`src/rtl/dag_dm_addr.sv`:
```
// Data address generator for the data memory.
// Holds I/M/L/B register banks and emits one registered DM address per request.
// Pre-modify emits the modified address. Post-modify emits I and then advances I.
// A non-zero L selects circular-buffer wrap within [B, B+L).
// Optional feature: define DAG_BITREV_EN to enable bit-reversed output addressing.
module dag_dm_addr #(
  parameter int DMA_SIZE  = 16,
  parameter int NREG_W    = 2,
  parameter int UREG_SIZE = 16
) (
  input  logic                 clk_dcd,
  input  logic                 reset,
  input  logic                 ps_dg_en,
  input  logic                 ps_dg_pre,
  input  logic [NREG_W-1:0]    ps_dg_iadd,
  input  logic [NREG_W-1:0]    ps_dg_madd,
  input  logic                 ps_dg_imm,
  input  logic [DMA_SIZE-1:0]  ps_dg_immval,
  input  logic                 ps_dg_brev,
  input  logic                 ps_dg_wrt_en,
  input  logic                 ps_dg_rd_en,
  input  logic [1:0]           ps_dg_ureg_bank,
  input  logic [NREG_W-1:0]    ps_dg_ureg_idx,
  input  logic [UREG_SIZE-1:0] bc_dg_dt,
  output logic [DMA_SIZE-1:0]  dg_dm_add,
  output logic                 dg_dm_vld,
  output logic [UREG_SIZE-1:0] dg_bc_dt
);

  localparam int NREG = 1 << NREG_W;
  localparam int WMAX = (UREG_SIZE > DMA_SIZE) ? UREG_SIZE : DMA_SIZE;

  typedef enum logic [1:0] {
    BANK_I = 2'b00,
    BANK_M = 2'b01,
    BANK_L = 2'b10,
    BANK_B = 2'b11
  } bank_e;

  logic [DMA_SIZE-1:0] i_reg [NREG];
  logic [DMA_SIZE-1:0] m_reg [NREG];
  logic [DMA_SIZE-1:0] l_reg [NREG];
  logic [DMA_SIZE-1:0] b_reg [NREG];

  logic [DMA_SIZE-1:0] cur_i, cur_l, cur_b, mod_val, sum, wrapped;
  logic [DMA_SIZE:0]   upper;
  logic [DMA_SIZE-1:0] addr_sel, addr_out;
  logic [WMAX-1:0]     wr_ext, rd_ext;
  logic [DMA_SIZE-1:0] wr_val, rd_val;

  // Address arithmetic: modify, add, then a single circular-buffer correction.
  always_comb begin
    cur_i   = i_reg[ps_dg_iadd];
    cur_l   = l_reg[ps_dg_iadd];
    cur_b   = b_reg[ps_dg_iadd];
    mod_val = ps_dg_imm ? ps_dg_immval : m_reg[ps_dg_madd];
    sum     = cur_i + mod_val;
    // One extra bit keeps B+L from aliasing when the buffer ends at the top of memory.
    upper   = {1'b0, cur_b} + {1'b0, cur_l};
    wrapped = sum;
    if (cur_l != '0) begin
      if ({1'b0, sum} >= upper) begin
        wrapped = sum - cur_l;
      end else if (sum < cur_b) begin
        wrapped = sum + cur_l;
      end
    end
    addr_sel = ps_dg_pre ? wrapped : cur_i;
  end

`ifdef DAG_BITREV_EN
  // Optional bit reversal of the emitted address; the I update is never reversed.
  always_comb begin
    addr_out = addr_sel;
    if (ps_dg_brev) begin
      for (int k = 0; k < DMA_SIZE; k++) begin
        addr_out[k] = addr_sel[DMA_SIZE-1-k];
      end
    end
  end
`else
  assign addr_out = addr_sel;
  logic unused_brev;
  assign unused_brev = ps_dg_brev;
`endif

  // Ureg data path: truncate or zero-extend between the bus and register widths.
  always_comb begin
    wr_ext = WMAX'(bc_dg_dt);
    wr_val = wr_ext[DMA_SIZE-1:0];
    unique case (bank_e'(ps_dg_ureg_bank))
      BANK_I:  rd_val = i_reg[ps_dg_ureg_idx];
      BANK_M:  rd_val = m_reg[ps_dg_ureg_idx];
      BANK_L:  rd_val = l_reg[ps_dg_ureg_idx];
      default: rd_val = b_reg[ps_dg_ureg_idx];
    endcase
    rd_ext = WMAX'(rd_val);
  end

  // Register banks: post-modify I update, then ureg writes which take priority.
  always_ff @(posedge clk_dcd or negedge reset) begin
    if (!reset) begin
      // NOTE: the banks are software-visible state with a defined reset value, so every entry is cleared.
      for (int k = 0; k < NREG; k++) begin
        i_reg[k] <= '0;
        m_reg[k] <= '0;
        l_reg[k] <= '0;
        b_reg[k] <= '0;
      end
    end else begin
      if (ps_dg_en && !ps_dg_pre) begin
        i_reg[ps_dg_iadd] <= wrapped;
      end
      // NOTE: non-blocking assignments resolve last-wins, so this ureg write overrides the I update above.
      if (ps_dg_wrt_en) begin
        unique case (bank_e'(ps_dg_ureg_bank))
          BANK_I: i_reg[ps_dg_ureg_idx] <= wr_val;
          BANK_M: m_reg[ps_dg_ureg_idx] <= wr_val;
          BANK_L: l_reg[ps_dg_ureg_idx] <= wr_val;
          default: begin
            b_reg[ps_dg_ureg_idx] <= wr_val;
            i_reg[ps_dg_ureg_idx] <= wr_val;
          end
        endcase
      end
    end
  end

  // Output registers: address with a one-cycle valid pulse, and ureg read data.
  always_ff @(posedge clk_dcd or negedge reset) begin
    if (!reset) begin
      dg_dm_add <= '0;
      dg_dm_vld <= 1'b0;
      dg_bc_dt  <= '0;
    end else begin
      dg_dm_vld <= ps_dg_en;
      if (ps_dg_en) begin
        dg_dm_add <= addr_out;
      end
      if (ps_dg_rd_en) begin
        dg_bc_dt <= rd_ext[UREG_SIZE-1:0];
      end
    end
  end

endmodule

```
`config.mk`:
```
export PLATFORM = asap7
export DESIGN_NAME = dag_dm_addr
export DESIGN_NICKNAME = d
export VERILOG_FILES = /design/src/rtl/dag_dm_addr.sv
export SDC_FILE = /design/constraint.sdc
export NUM_CORES = 1
export LEC_CHECK = 0
export ABC_AREA = 1
export BUFFER_PORTS_ARGS = -buffer_cell BUFx4_ASAP7_75t_R
export CAP_MARGIN = 10
export CORE_UTILIZATION = 58
export CORNER = TC
export DETAILED_ROUTE_END_ITERATION = 7
export PLACE_DENSITY = 0.88
export RECOVER_POWER = 100
export SYNTH_ARGS = -nofsm -noshare
export SYNTH_HDL_FRONTEND = slang
export SYNTH_SLANG_ARGS = --single-unit
```
`constraint.sdc`:
```
# times in ps, capacitances in fF
create_clock -name clk_dcd -period 800 [get_ports clk_dcd]
set_input_delay 160 -clock clk_dcd [delete_from_list [all_inputs] [get_ports clk_dcd]]
set_output_delay 160 -clock clk_dcd [all_outputs]
set_load 2 [all_outputs]
```
==> flow_metrics.env, run 1 <==
export IMPL_outcome="finished with violations"
export IMPL_violations="max-capacitance violations, max-slew violations"
export IMPL_cp_end_kind="flip-flop"
export IMPL_hold_ws_ps=58.70
export IMPL_diodes=0
export IMPL_setup_tns_ps=0
export IMPL_cts_buffers=18
export IMPL_power_frac_seq_pct=20.4
export IMPL_yosys_top_cells_count="NOR2x1 (490), INVx1 (434), DFFASRHQNx1 (289)"
export IMPL_worstSetupPathType="in -> reg"
export IMPL_vias_per_cell=7.949
export IMPL_cp_required_ps=862
export IMPL_worstPathCellList="BUFx4, INVx8, NOR2x1, BUFx10, AOI22x1, NAND2x1, XOR2x2, NAND2x2, INVx1, AOI21x1, AOI21x1, OAI21x1, NAND3x1, INVx1, OAI21x1, AOI21x1, NAND2x1, OAI21x1, BUFx6f, NOR2x1, AOI211x1, BUFx2, NOR2x1, OAI21x1"
export IMPL_post_drt_wl_per_cell_um=2.672
export IMPL_synth_top_area_share_pct=30.50
export IMPL_wl_m4_um=1702
export IMPL_hp_start="dg_bc_dt[8]"
export IMPL_syn2layout_area_growth_pct=9.693
export IMPL_post_route_util_pct=64.56
export IMPL_power_density_nw_per_um2=8658
export IMPL_synth_most_common_cell="NOR2x1"
export IMPL_grt_pass1_wl_um=13880
export IMPL_ys_seq_area_share_pct=30.50
export IMPL_final_cell_area_um2=394.0
export IMPL_start_util_pct=58.86
export IMPL_cap_violations=2
export IMPL_placedInstanceArea_um2=387.6
export IMPL_ctsHoldBuffers=0
export IMPL_rrSetupSlack_ps=132
export IMPL_yosys_area_top_type="DFFASRHQNx1"
export IMPL_holdPathStages=1
export IMPL_h_tree_depth=1
export IMPL_route_m3_wl_um=4678
export IMPL_synth_ff_type="DFFASRHQNx1"
export IMPL_drive_gt1_share_pct=17.77
export IMPL_swShare_pct=49.23
export IMPL_dp_hpwl_um=6953
export IMPL_peakVddDrop_uv=5960
export IMPL_drt_iter0_markers=591
export IMPL_setup_worst_path_start_class="primary input"
export IMPL_grt_pass1_vias=24400
export IMPL_wl_um=9358
export IMPL_dpl_cell_count=3470
export IMPL_worstHoldEndpoint="dg_bc_dt[8]"
export IMPL_tightest_slew_ps=608.7
export IMPL_grt_max_degree=120
export IMPL_yosys_warnings=1
export IMPL_routabilityCongestion=0.6568
export IMPL_netlist_instances=2934
export IMPL_p_comb_share_pct=69.5
export IMPL_r2r_end="dg_dm_add[12]"
export IMPL_fin_skew_ps=14.56
export IMPL_path_max_fanout=27
export IMPL_crit_path_top_delay_cell="XOR2x2"
export IMPL_cp_arrival_ps=813
export IMPL_vias=27840
export IMPL_core_area_um2=610.3
export IMPL_io_pin_count=81
export IMPL_synth_ff_latch_count=289
export IMPL_slew_violations=231
export IMPL_hp_class="reg -> reg"
export IMPL_hold_violations=0
export IMPL_clkPwrFrac_pct=10.1
export IMPL_switching_power_mw=1.680
export IMPL_dr_pass1_iters=4
export IMPL_synthArstFlopShare_pct=100.0
export IMPL_gr_total_overflow=0
export IMPL_clock_root_buffer="BUFx8"
export IMPL_grtUsageTotal_pct=15.27
export IMPL_top_layer="M7"
export IMPL_syn_mean_instance_area_um2=0.1224
export IMPL_cts_tree="built"
export IMPL_synth_distinct_cells=43
export IMPL_antenna_left=0
export IMPL_postCtsSetupRepairBufs=0
export IMPL_r2r_cells=21
export IMPL_min_period_over_period_pct=93.87
export IMPL_clk_latency_ps=96
export IMPL_route_detailed_drc=0
export IMPL_slowest_delay_ps=47
export IMPL_rr_startpoint="m_reg[17]"
export IMPL_stdcell_count=3502
export IMPL_clock_path_buffers=3
export IMPL_slew_headroom_pct=-90.23
export IMPL_cp_common_cell="OAI21x1"
export IMPL_syn_area_um2=359.2
export IMPL_cts_repair_resize_count=0
export IMPL_fmax_ghz=1.332
export IMPL_crit_family="compound AO/OA/AOI/OAI gates"
export IMPL_rows=91
export IMPL_die_area_um2=722.9
export IMPL_cts_sinks=289
export IMPL_leakage_nw=256.3
export IMPL_p_int_mw=1.732
export IMPL_wl_m2_um=2652
export IMPL_fin_crit_ps=751.0
export IMPL_synth_area_leaders="DFFASRHQNx1 (30%), NOR2x1 (12%), AOI21x1 (7.0%), OAI21x1 (6.5%), AO21x1 (6.4%)"
export IMPL_rsz0062_at_grt="no"
export IMPL_cp_num_buf_inv=7
export IMPL_port_buffers=79
export IMPL_final_nets=3365
export IMPL_cts_clk_slew_worst_paths_ps=19
export IMPL_die_h_um=26.89
export IMPL_setup_violations=0
export IMPL_die_w_um=26.89
[cell type report]
cell class | instances | area (µm²)
Inverter | 445 | 20.00
Clock buffer | 26 | 6.940
Tap cell | 182 | 5.307
Multi-Input combinational cell | 2023 | 215.9
Tie cell | 289 | 12.64
Sequential cell | 289 | 109.6
Clock inverter | 6 | 0.7582
Fill cell | 3051 | 216.3
Timing Repair Buffer | 242 | 22.91
[cells in the final DEF, fill, tap and decap left out, types with 77 or more instances in the layout]
cell type,instances
NOR2x1,490
BUFx4,77
AO22x1,101
DFFASRHQNx1,289
TIEHIx1,289
AOI21x1,217
INVx1,433
OA21x2,99
AO21x1,263
NAND2x1,234
AOI22x1,94
BUFx3,128
OAI21x1,200
[per-stage QoR]
step | setup slack, ps | total power, mW
4_1_cts | 85.43 | 3.434
6_report | 49.02 | 3.411
2_1_floorplan | -9.534 | 2.576
3_3_place_gp | 6.228 | 3.065
3_5_place_dp | 1.031 | 3.091
5_1_grt | 32.65 | 3.516
[worst register-to-register path, stage delays in order, from the launching register on]
cell,delay (ps)
DFFASRHQNx1,64
INVx1,21
NOR2x1,13
INVx1,14
AOI21x1,13
AOI21x1,20
INVx1,20
FAx1,91
BUFx3,34
FAx1,34
FAx1,40
FAx1,46
MAJx2,40
OAI21x1,13
NAND2x1,17
AOI21x1,26
AOI21x1,19
XOR2x2,30
AOI211x1,18
BUFx2,35
NOR2x1,16
OAI21x1,14
[power by group through the flow]
stage,clock network [mW],registers (mW),logic (mW)
global route,0.353,0.702,2.46
finish,0.346,0.695,2.37
CTS,0.342,0.692,2.40
detailed placement,0,0.699,2.39
floorplan,0,0.686,1.89
global placement,0,0.698,2.37
[per-layer routing]
metal | vias to the layer above | GRT usage, %
M7 | - | 0.1844
M2 | 15010 | 34.47
M5 | 22 | 3.003
M6 | 4 | 0.05129
M1 | 10030 | -
M4 | 250 | 4.788
M3 | 2518 | 32.00
[worst max path at each step]
stage,start,depth (start not counted),end,slack (ps)
2_1_floorplan,ps_dg_iadd[0],23,dg_dm_add[12],-10
3_3_place_gp,ps_dg_iadd[1],22,dg_dm_add[15],6
3_5_place_dp,ps_dg_iadd[0],23,i_reg[42],1
4_1_cts,ps_dg_iadd[0],23,dg_dm_add[15],85
5_1_grt,ps_dg_iadd[0],23,dg_dm_add[15],33
6_report,ps_dg_iadd[0],24,dg_dm_add[6],49
[cell families (layout without fill, tap and decap cells)]
family	count (synthesis)	in the layout	synth area share, %
AOI/OAI and AO/OA	1030	1030	32.35
and+or+nand+nor	886	886	23.01
buffers and inverters	621	719	9.360
DFF	289	289	30.50
xor gates and xnor gates	84	84	3.750
adders and majority gates	23	23	1.023
other	1	289	0.01218
Note: power is estimated with default switching activity, not from simulation.
==> run 2, diff against run 1 <==
--- a/config.mk
+++ b/config.mk
@@ -8,10 +8,11 @@
 export ABC_AREA = 1
 export BUFFER_PORTS_ARGS = -buffer_cell BUFx4_ASAP7_75t_R
 export CAP_MARGIN = 10
-export CORE_UTILIZATION = 58
+export CORE_UTILIZATION = 59
 export CORNER = TC
 export DETAILED_ROUTE_END_ITERATION = 7
-export PLACE_DENSITY = 0.88
+export GPL_TIMING_DRIVEN = 0
+export PLACE_DENSITY = 0.86
 export RECOVER_POWER = 100
 export SYNTH_ARGS = -nofsm -noshare
 export SYNTH_HDL_FRONTEND = slang
==> constraint.sdc (replaced) <==
# times in ps, capacitances in fF
create_clock -name clk_dcd -period 712 [get_ports clk_dcd]
set_input_delay 142.4 -clock clk_dcd [delete_from_list [all_inputs] [get_ports clk_dcd]]
set_output_delay 142.4 -clock clk_dcd [all_outputs]
set_load 2 [all_outputs]
==> flow_metrics.env, run 2 (same netlist as run 1, synthesis figures left out) <==
export IMPL_outcome="finished with violations"
export IMPL_violations="max-slew violations"
export IMPL_io_pin_count=81
export IMPL_fin_skew_ps=12.07
export IMPL_syn2layout_area_growth_pct=10.93
export IMPL_grt_pass1_wl_um=15650
export IMPL_die_w_um=26.67
export IMPL_fmax_ghz=1.411
export IMPL_cts_buffers=17
export IMPL_cp_required_ps=778
export IMPL_setup_tns_ps=0
export IMPL_clkPwrFrac_pct=8.9
export IMPL_die_area_um2=711.5
export IMPL_post_route_util_pct=65.86
export IMPL_clock_root_buffer="BUFx8"
export IMPL_leakage_nw=262.9
export IMPL_clk_latency_ps=94
export IMPL_p_comb_share_pct=71.1
export IMPL_tightest_slew_ps=483.7
export IMPL_start_util_pct=59.37
export IMPL_min_period_over_period_pct=99.56
export IMPL_die_h_um=26.67
export IMPL_gr_total_overflow=0
export IMPL_cp_arrival_ps=775
export IMPL_drt_iter0_markers=718
export IMPL_cts_tree="built"
export IMPL_vias=29660
export IMPL_final_common_cell="NOR2x1"
export IMPL_vias_per_cell=8.363
export IMPL_multiInputGateArea_um2=217.7
export IMPL_path_max_fanout=10
export IMPL_setup_worst_path_start_class="primary input"
export IMPL_p_int_mw=1.937
export IMPL_grt_pass1_vias=25910
export IMPL_cts_clk_slew_worst_paths_ps=16
export IMPL_power_density_nw_per_um2=9847
export IMPL_final_nets=3412
export IMPL_switching_power_mw=1.987
export IMPL_fin_crit_ps=708.9
export IMPL_wl_um=11060
export IMPL_antenna_left=0
export IMPL_setup_violations=0
export IMPL_diodes=0
export IMPL_cap_violations=0
export IMPL_worstSetupPathType="in -> reg"
export IMPL_grt_max_degree=92
export IMPL_h_tree_depth=1
export IMPL_rows=91
export IMPL_hold_violations=0
export IMPL_rrSetupSlack_ps=29
export IMPL_r2r_cells=22
export IMPL_peakVddDrop_uv=5759
export IMPL_power_frac_seq_pct=20.0
export IMPL_most_common_layout_cells="NOR2x1 (486), INVx1 (431), DFFASRHQNx1 (289), TIEHIx1 (289), AO21x1 (263)"
export IMPL_slew_headroom_pct=-51.16
export IMPL_cp_end_kind="flip-flop"
export IMPL_holdPathStages=1
export IMPL_dp_hpwl_um=8530
export IMPL_routabilityCongestion=0.7158
export IMPL_port_buffers=55
export IMPL_route_detailed_drc=0
export IMPL_fillers=2880
export IMPL_swShare_pct=50.63
export IMPL_slew_violations=270
export IMPL_dr_pass1_iters=6
export IMPL_grtUsageTotal_pct=18.25
export IMPL_dpl_worst_slack_ps=-195.7
export IMPL_drive_gt1_share_pct=19.47
export IMPL_clock_path_buffers=3
export IMPL_cts_sinks=289
export IMPL_p_total_mw=3.924
export IMPL_post_drt_wl_per_cell_um=3.117
export IMPL_seq_area_um2=109.6
export IMPL_hp_class="reg -> reg"
export IMPL_core_area_um2=605.0
export IMPL_setup_ws_ps=3.148
## run 2: cell types whose count changed in the layout (fill, tap and decap cells not counted), moves of 5 or more
| cell | before | now |
|---|---|---|
| AND2x2 | 56 | 51 |
| NAND2x1 | 234 | 224 |
| BUFx4f | 0 | 5 |
| NOR2x2 | 6 | 11 |
| BUFx4 | 77 | 55 |
| AND2x4 | 0 | 5 |
| BUFx3 | 128 | 44 |
| BUFx6f | 14 | 31 |
| BUFx2 | 22 | 149 |
| BUFx12f | 0 | 5 |
| NAND2x2 | 8 | 18 |
## run 2: repair_timing
action	CTS	global route
resized for setup	5	25
pin swaps	10	16
cloned	0	2
hold buffers	0	0
endpoints found under the setup margin	80	80
endpoints found under the hold margin	0	0
setup buffers	19	35
## run 2: final cells by class
class | instances | share of cell area (%)
Multi-Input combinational cell | 2024 | 54.63
Clock inverter | 10 | 0.2854
Sequential cell | 289 | 27.49
Tie cell | 289 | 3.172
Clock buffer | 19 | 1.346
Tap cell | 182 | 1.332
Inverter | 445 | 5.031
Buffer | 176 | 3.772
Timing Repair Buffer | 113 | 2.938
## run 2: routing by layer
layer	global-route usage (%)	vias up	wire length (µm)
M4	9.786	410	2295
M7	0.1418	-	10
M5	6.540	23	606
M3	36.92	3349	5332
M2	36.46	15750	2780
M6	0.2023	5	30
M1	-	10120	-
## run 2: worst max-delay path: stages
cell and delay [ps]:
BUFx4f 26, INVx5 23, BUFx12f 26, NOR2x1 14, AOI21x1 42, INVx1 28, FAx1 65, INVx1 35
FAx1 33, FAx1 33, INVx1 26, FAx1 36, INVx1 18, MAJx2 31, AOI21x1 17, OAI21x1 18
AOI21x1 25, OA21x2 29, XOR2x2 30, NOR2x2 25, OAI21x1 19, AOI21x1 16
## run 2: per-stage QoR
stage,cell area [µm²],instances,hold WS (ps)
2_1_floorplan,373.5,3222,56.24
3_3_place_gp,384.4,3459,58.48
3_5_place_dp,385.8,3462,58.50
4_1_cts,395.0,3510,52.58
5_1_grt,398.5,3547,58.63
6_report,398.5,3547,57.65
## run 2: power by group through the flow
stage                     Sequential, mW  Clock (mW)  Combinational [mW]
after floorplan                    0.771           0                2.14
after global placement             0.790           0                2.45
after detailed placement           0.789           0                2.49
after CTS                          0.780       0.344                2.64
after global routing               0.791       0.357                2.86
final                              0.785       0.350                2.79
## run 2: path summary, 6_finish.rpt
check,startpoint,endpoint
hold reg to reg,dg_bc_dt[8],dg_bc_dt[8]
min in group asynchronous,reset,dg_bc_dt[11]
max in group asynchronous,reset,dg_dm_add[13]
setup reg to reg,m_reg[17],i_reg[60]
hold / removal,dg_bc_dt[8],dg_bc_dt[8]
setup / recovery,ps_dg_imm,i_reg[60]
==> run 3, diff against run 2 <==
--- a/config.mk
+++ b/config.mk
@@ -5,7 +5,6 @@
 export SDC_FILE = /design/constraint.sdc
 export NUM_CORES = 1
 export LEC_CHECK = 0
-export ABC_AREA = 1
 export BUFFER_PORTS_ARGS = -buffer_cell BUFx4_ASAP7_75t_R
 export CAP_MARGIN = 10
 export CORE_UTILIZATION = 59
==> flow_metrics.env, run 3 <==
export IMPL_synth_distinct_cells=51
export IMPL_fmax_ghz=1.290
export IMPL_rrSetupSlack_ps=-47
export IMPL_cp_required_ps=780
export IMPL_fin_skew_ps=9.883
export IMPL_worstSetupPathType="in -> reg"
export IMPL_final_common_cell="AO21x1"
export IMPL_post_drt_wl_per_cell_um=3.358
export IMPL_min_period_over_period_pct=108.9
export IMPL_gr_total_overflow=0
export IMPL_start_util_pct=59.55
export IMPL_ys_seq_area_share_pct=31.65
export IMPL_clk_latency_ps=92
export IMPL_endpoint="i_reg[14]"
export IMPL_tightest_slew_ps=429.2
export IMPL_slew_violations=166
export IMPL_setup_violations=124
export IMPL_synthArstFlopShare_pct=100.0
export IMPL_critPathLaunch="ps_dg_iadd[1]"
export IMPL_final_nets=3260
export IMPL_port_buffers=71
export IMPL_peakVddDrop_uv=5019
export IMPL_synth_ff_type="DFFASRHQNx1"
export IMPL_leakage_nw=266.8
export IMPL_diodes=0
export IMPL_rr_startpoint="m_reg[32]"
export IMPL_io_pin_count=81
export IMPL_setup_worst_path_start_class="primary input"
export IMPL_most_common_layout_cells="AO21x1 (337), DFFASRHQNx1 (289), TIEHIx1 (289)"
export IMPL_rsz0062_at_grt="yes"
export IMPL_vias_per_cell=9.145
export IMPL_hold_ws_ps=57.17
export IMPL_cts_sinks=289
export IMPL_grt_max_degree=87
export IMPL_core_area_um2=581.3
export IMPL_synth_area_leaders="DFFASRHQNx1 (32%), OA211x2 (9.0%), AO21x1 (8.9%), NAND2x1 (7.1%), NOR2x1 (6.7%)"
export IMPL_ctsHoldBuffers=0
export IMPL_final_cell_area_um2=390.0
export IMPL_vias=31020
export IMPL_netlist_instances=2740
export IMPL_wl_um=11390
export IMPL_hp_class="reg -> reg"
export IMPL_route_detailed_drc=0
export IMPL_r2r_end="i_reg[14]"
export IMPL_die_h_um=26.22
export IMPL_fillers=2824
export IMPL_die_w_um=26.22
export IMPL_outcome="finished with violations"
export IMPL_yosys_area_top_type="DFFASRHQNx1"
export IMPL_setup_ws_ps=-63.44
export IMPL_dr_pass1_iters=5
export IMPL_die_area_um2=687.6
export IMPL_cts_buffers=17
export IMPL_cp_end_kind="flip-flop"
export IMPL_post_route_util_pct=67.08
export IMPL_antenna_left=0
export IMPL_syn_mean_instance_area_um2=0.1263
export IMPL_rows=89
export IMPL_synth_ff_latch_count=289
export IMPL_r2r_cells=21
export IMPL_clock_root_buffer="BUFx8"
export IMPL_yosys_warnings=1
export IMPL_yosys_top_cells_count="AO21x1 (354), DFFASRHQNx1 (289), NAND2x1 (281)"
export IMPL_grt_pass1_wl_um=15970
export IMPL_h_tree_depth=1
export IMPL_syn2layout_area_growth_pct=12.64
export IMPL_cts_clk_slew_worst_paths_ps=19
export IMPL_power_density_nw_per_um2=9407
export IMPL_fin_crit_ps=775.4
export IMPL_hp_start="dg_dm_add[9]"
export IMPL_grtUsageTotal_pct=18.91
export IMPL_synth_top_area_share_pct=31.65
export IMPL_dp_hpwl_um=8831
export IMPL_grt_pass1_vias=26420
export IMPL_cts_tree="built"
export IMPL_drt_iter0_markers=1182
export IMPL_cap_violations=0
export IMPL_placedInstanceArea_um2=373.6
export IMPL_routabilityCongestion=0.7426
export IMPL_path_max_fanout=10
export IMPL_violations="max-slew violations, negative setup slack"
export IMPL_hold_violations=0
export IMPL_cp_arrival_ps=843
export IMPL_clock_path_buffers=3
export IMPL_synth_most_common_cell="AO21x1"
export IMPL_drive_gt1_share_pct=35.84
export IMPL_setup_tns_ps=-3974
export IMPL_syn_area_um2=346.2
export IMPL_slew_headroom_pct=-34.12
-- run 3: cell count changes after synthesis, sizes merged, moves of 43 or more --
cell	change
OA211	+236
NOR2	-224
INV	-201
AOI21	-188
OAI21	-178
AO21	+94
AO22	-94
OR3	+87
AOI22	-85
AND3	+67
OR2	+43
-- run 3: metal layers --
metal	vias to the layer above	global-route usage (%)	routed length, µm
M7	-	0.8696	62
M6	26	0.9793	135
M5	105	7.233	747
M4	690	8.972	2352
M3	3922	37.35	5262
M2	16110	38.52	2829
M1	10170	-	-
-- run 3: stage by stage --
stage	setup WS (ps)	cells	total power, mW
after floorplan	-138.7	3028	2.705
after global placement	-275.8	3277	3.041
after detailed placement	-277.7	3280	3.082
after CTS	-58.60	3357	3.534
after global routing	-66.89	3392	3.747
final	-63.44	3392	3.668
-- run 3: power breakdown --
group          total (mW)  switching, mW  internal, mW  leakage, nW
Sequential          0.823          0.162         0.661         51.7
Clock               0.365          0.181         0.184         10.2
Combinational        2.48           1.27          1.21          205
Total                3.67           1.61          2.05          267
-- run 3: cell families after synthesis --
kind of cell	Yosys count	synth area share, %
flops	289	31.65
buf+inv	445	7.686
simple gates	937	24.50
other cells	1	0.01263
compound gates	941	30.53
fa+ha+maj	54	2.236
xor+xnor	73	3.390
-- run 3: worst min-delay path by stage --
| stage | to | slack [ps] | depth (start not counted) |
|---|---|---|---|
| 2_1_floorplan | dg_dm_add[9] | 55 | 1 |
| 3_3_place_gp | dg_dm_add[9] | 57 | 1 |
| 3_5_place_dp | dg_dm_add[9] | 58 | 1 |
| 4_1_cts | dg_dm_add[9] | 57 | 1 |
| 5_1_grt | dg_dm_vld | 57 | 1 |
| 6_report | dg_dm_add[9] | 57 | 1 |
-- run 3: final cells by class --
type                       instances  area, µm²  area share [%]
inverter                         244      10.95           2.808
timing repair buffer             157      15.25           3.911
clock buffer                      23      6.051           1.552
tap                              178      5.190           1.331
tie                              289      12.64           3.242
multi-input combinational       2005      211.6           54.25
clock inverter                     7     0.7144          0.1832
buffer                           200      18.05           4.629
sequential                       289      109.6           28.09
-- run 3: worst max-delay path, cell delays in order --
cell     delay [ps]
BUFx12f          14
BUFx3            37
NOR2x1           20
AO21x1           25
AO21x2           29
INVx2            15
FAx1             61
INVx1            31
FAx1             40
FAx1             38
INVx1            23
FAx1             29
MAJx2            39
MAJx2            30
MAJx2            31
MAJx2            31
OA211x2          37
NOR2x1           16
AO22x2           24
XNOR2x2          37
NAND2x2          21
AND3x1           29
OA22x2           22
-- run 3: what timing repair did --
action,in CTS,in global routing
setup buffers,46,37
cloned,1,1
setup endpoints to repair,80,80
pin swaps,59,54
resized for setup,84,25
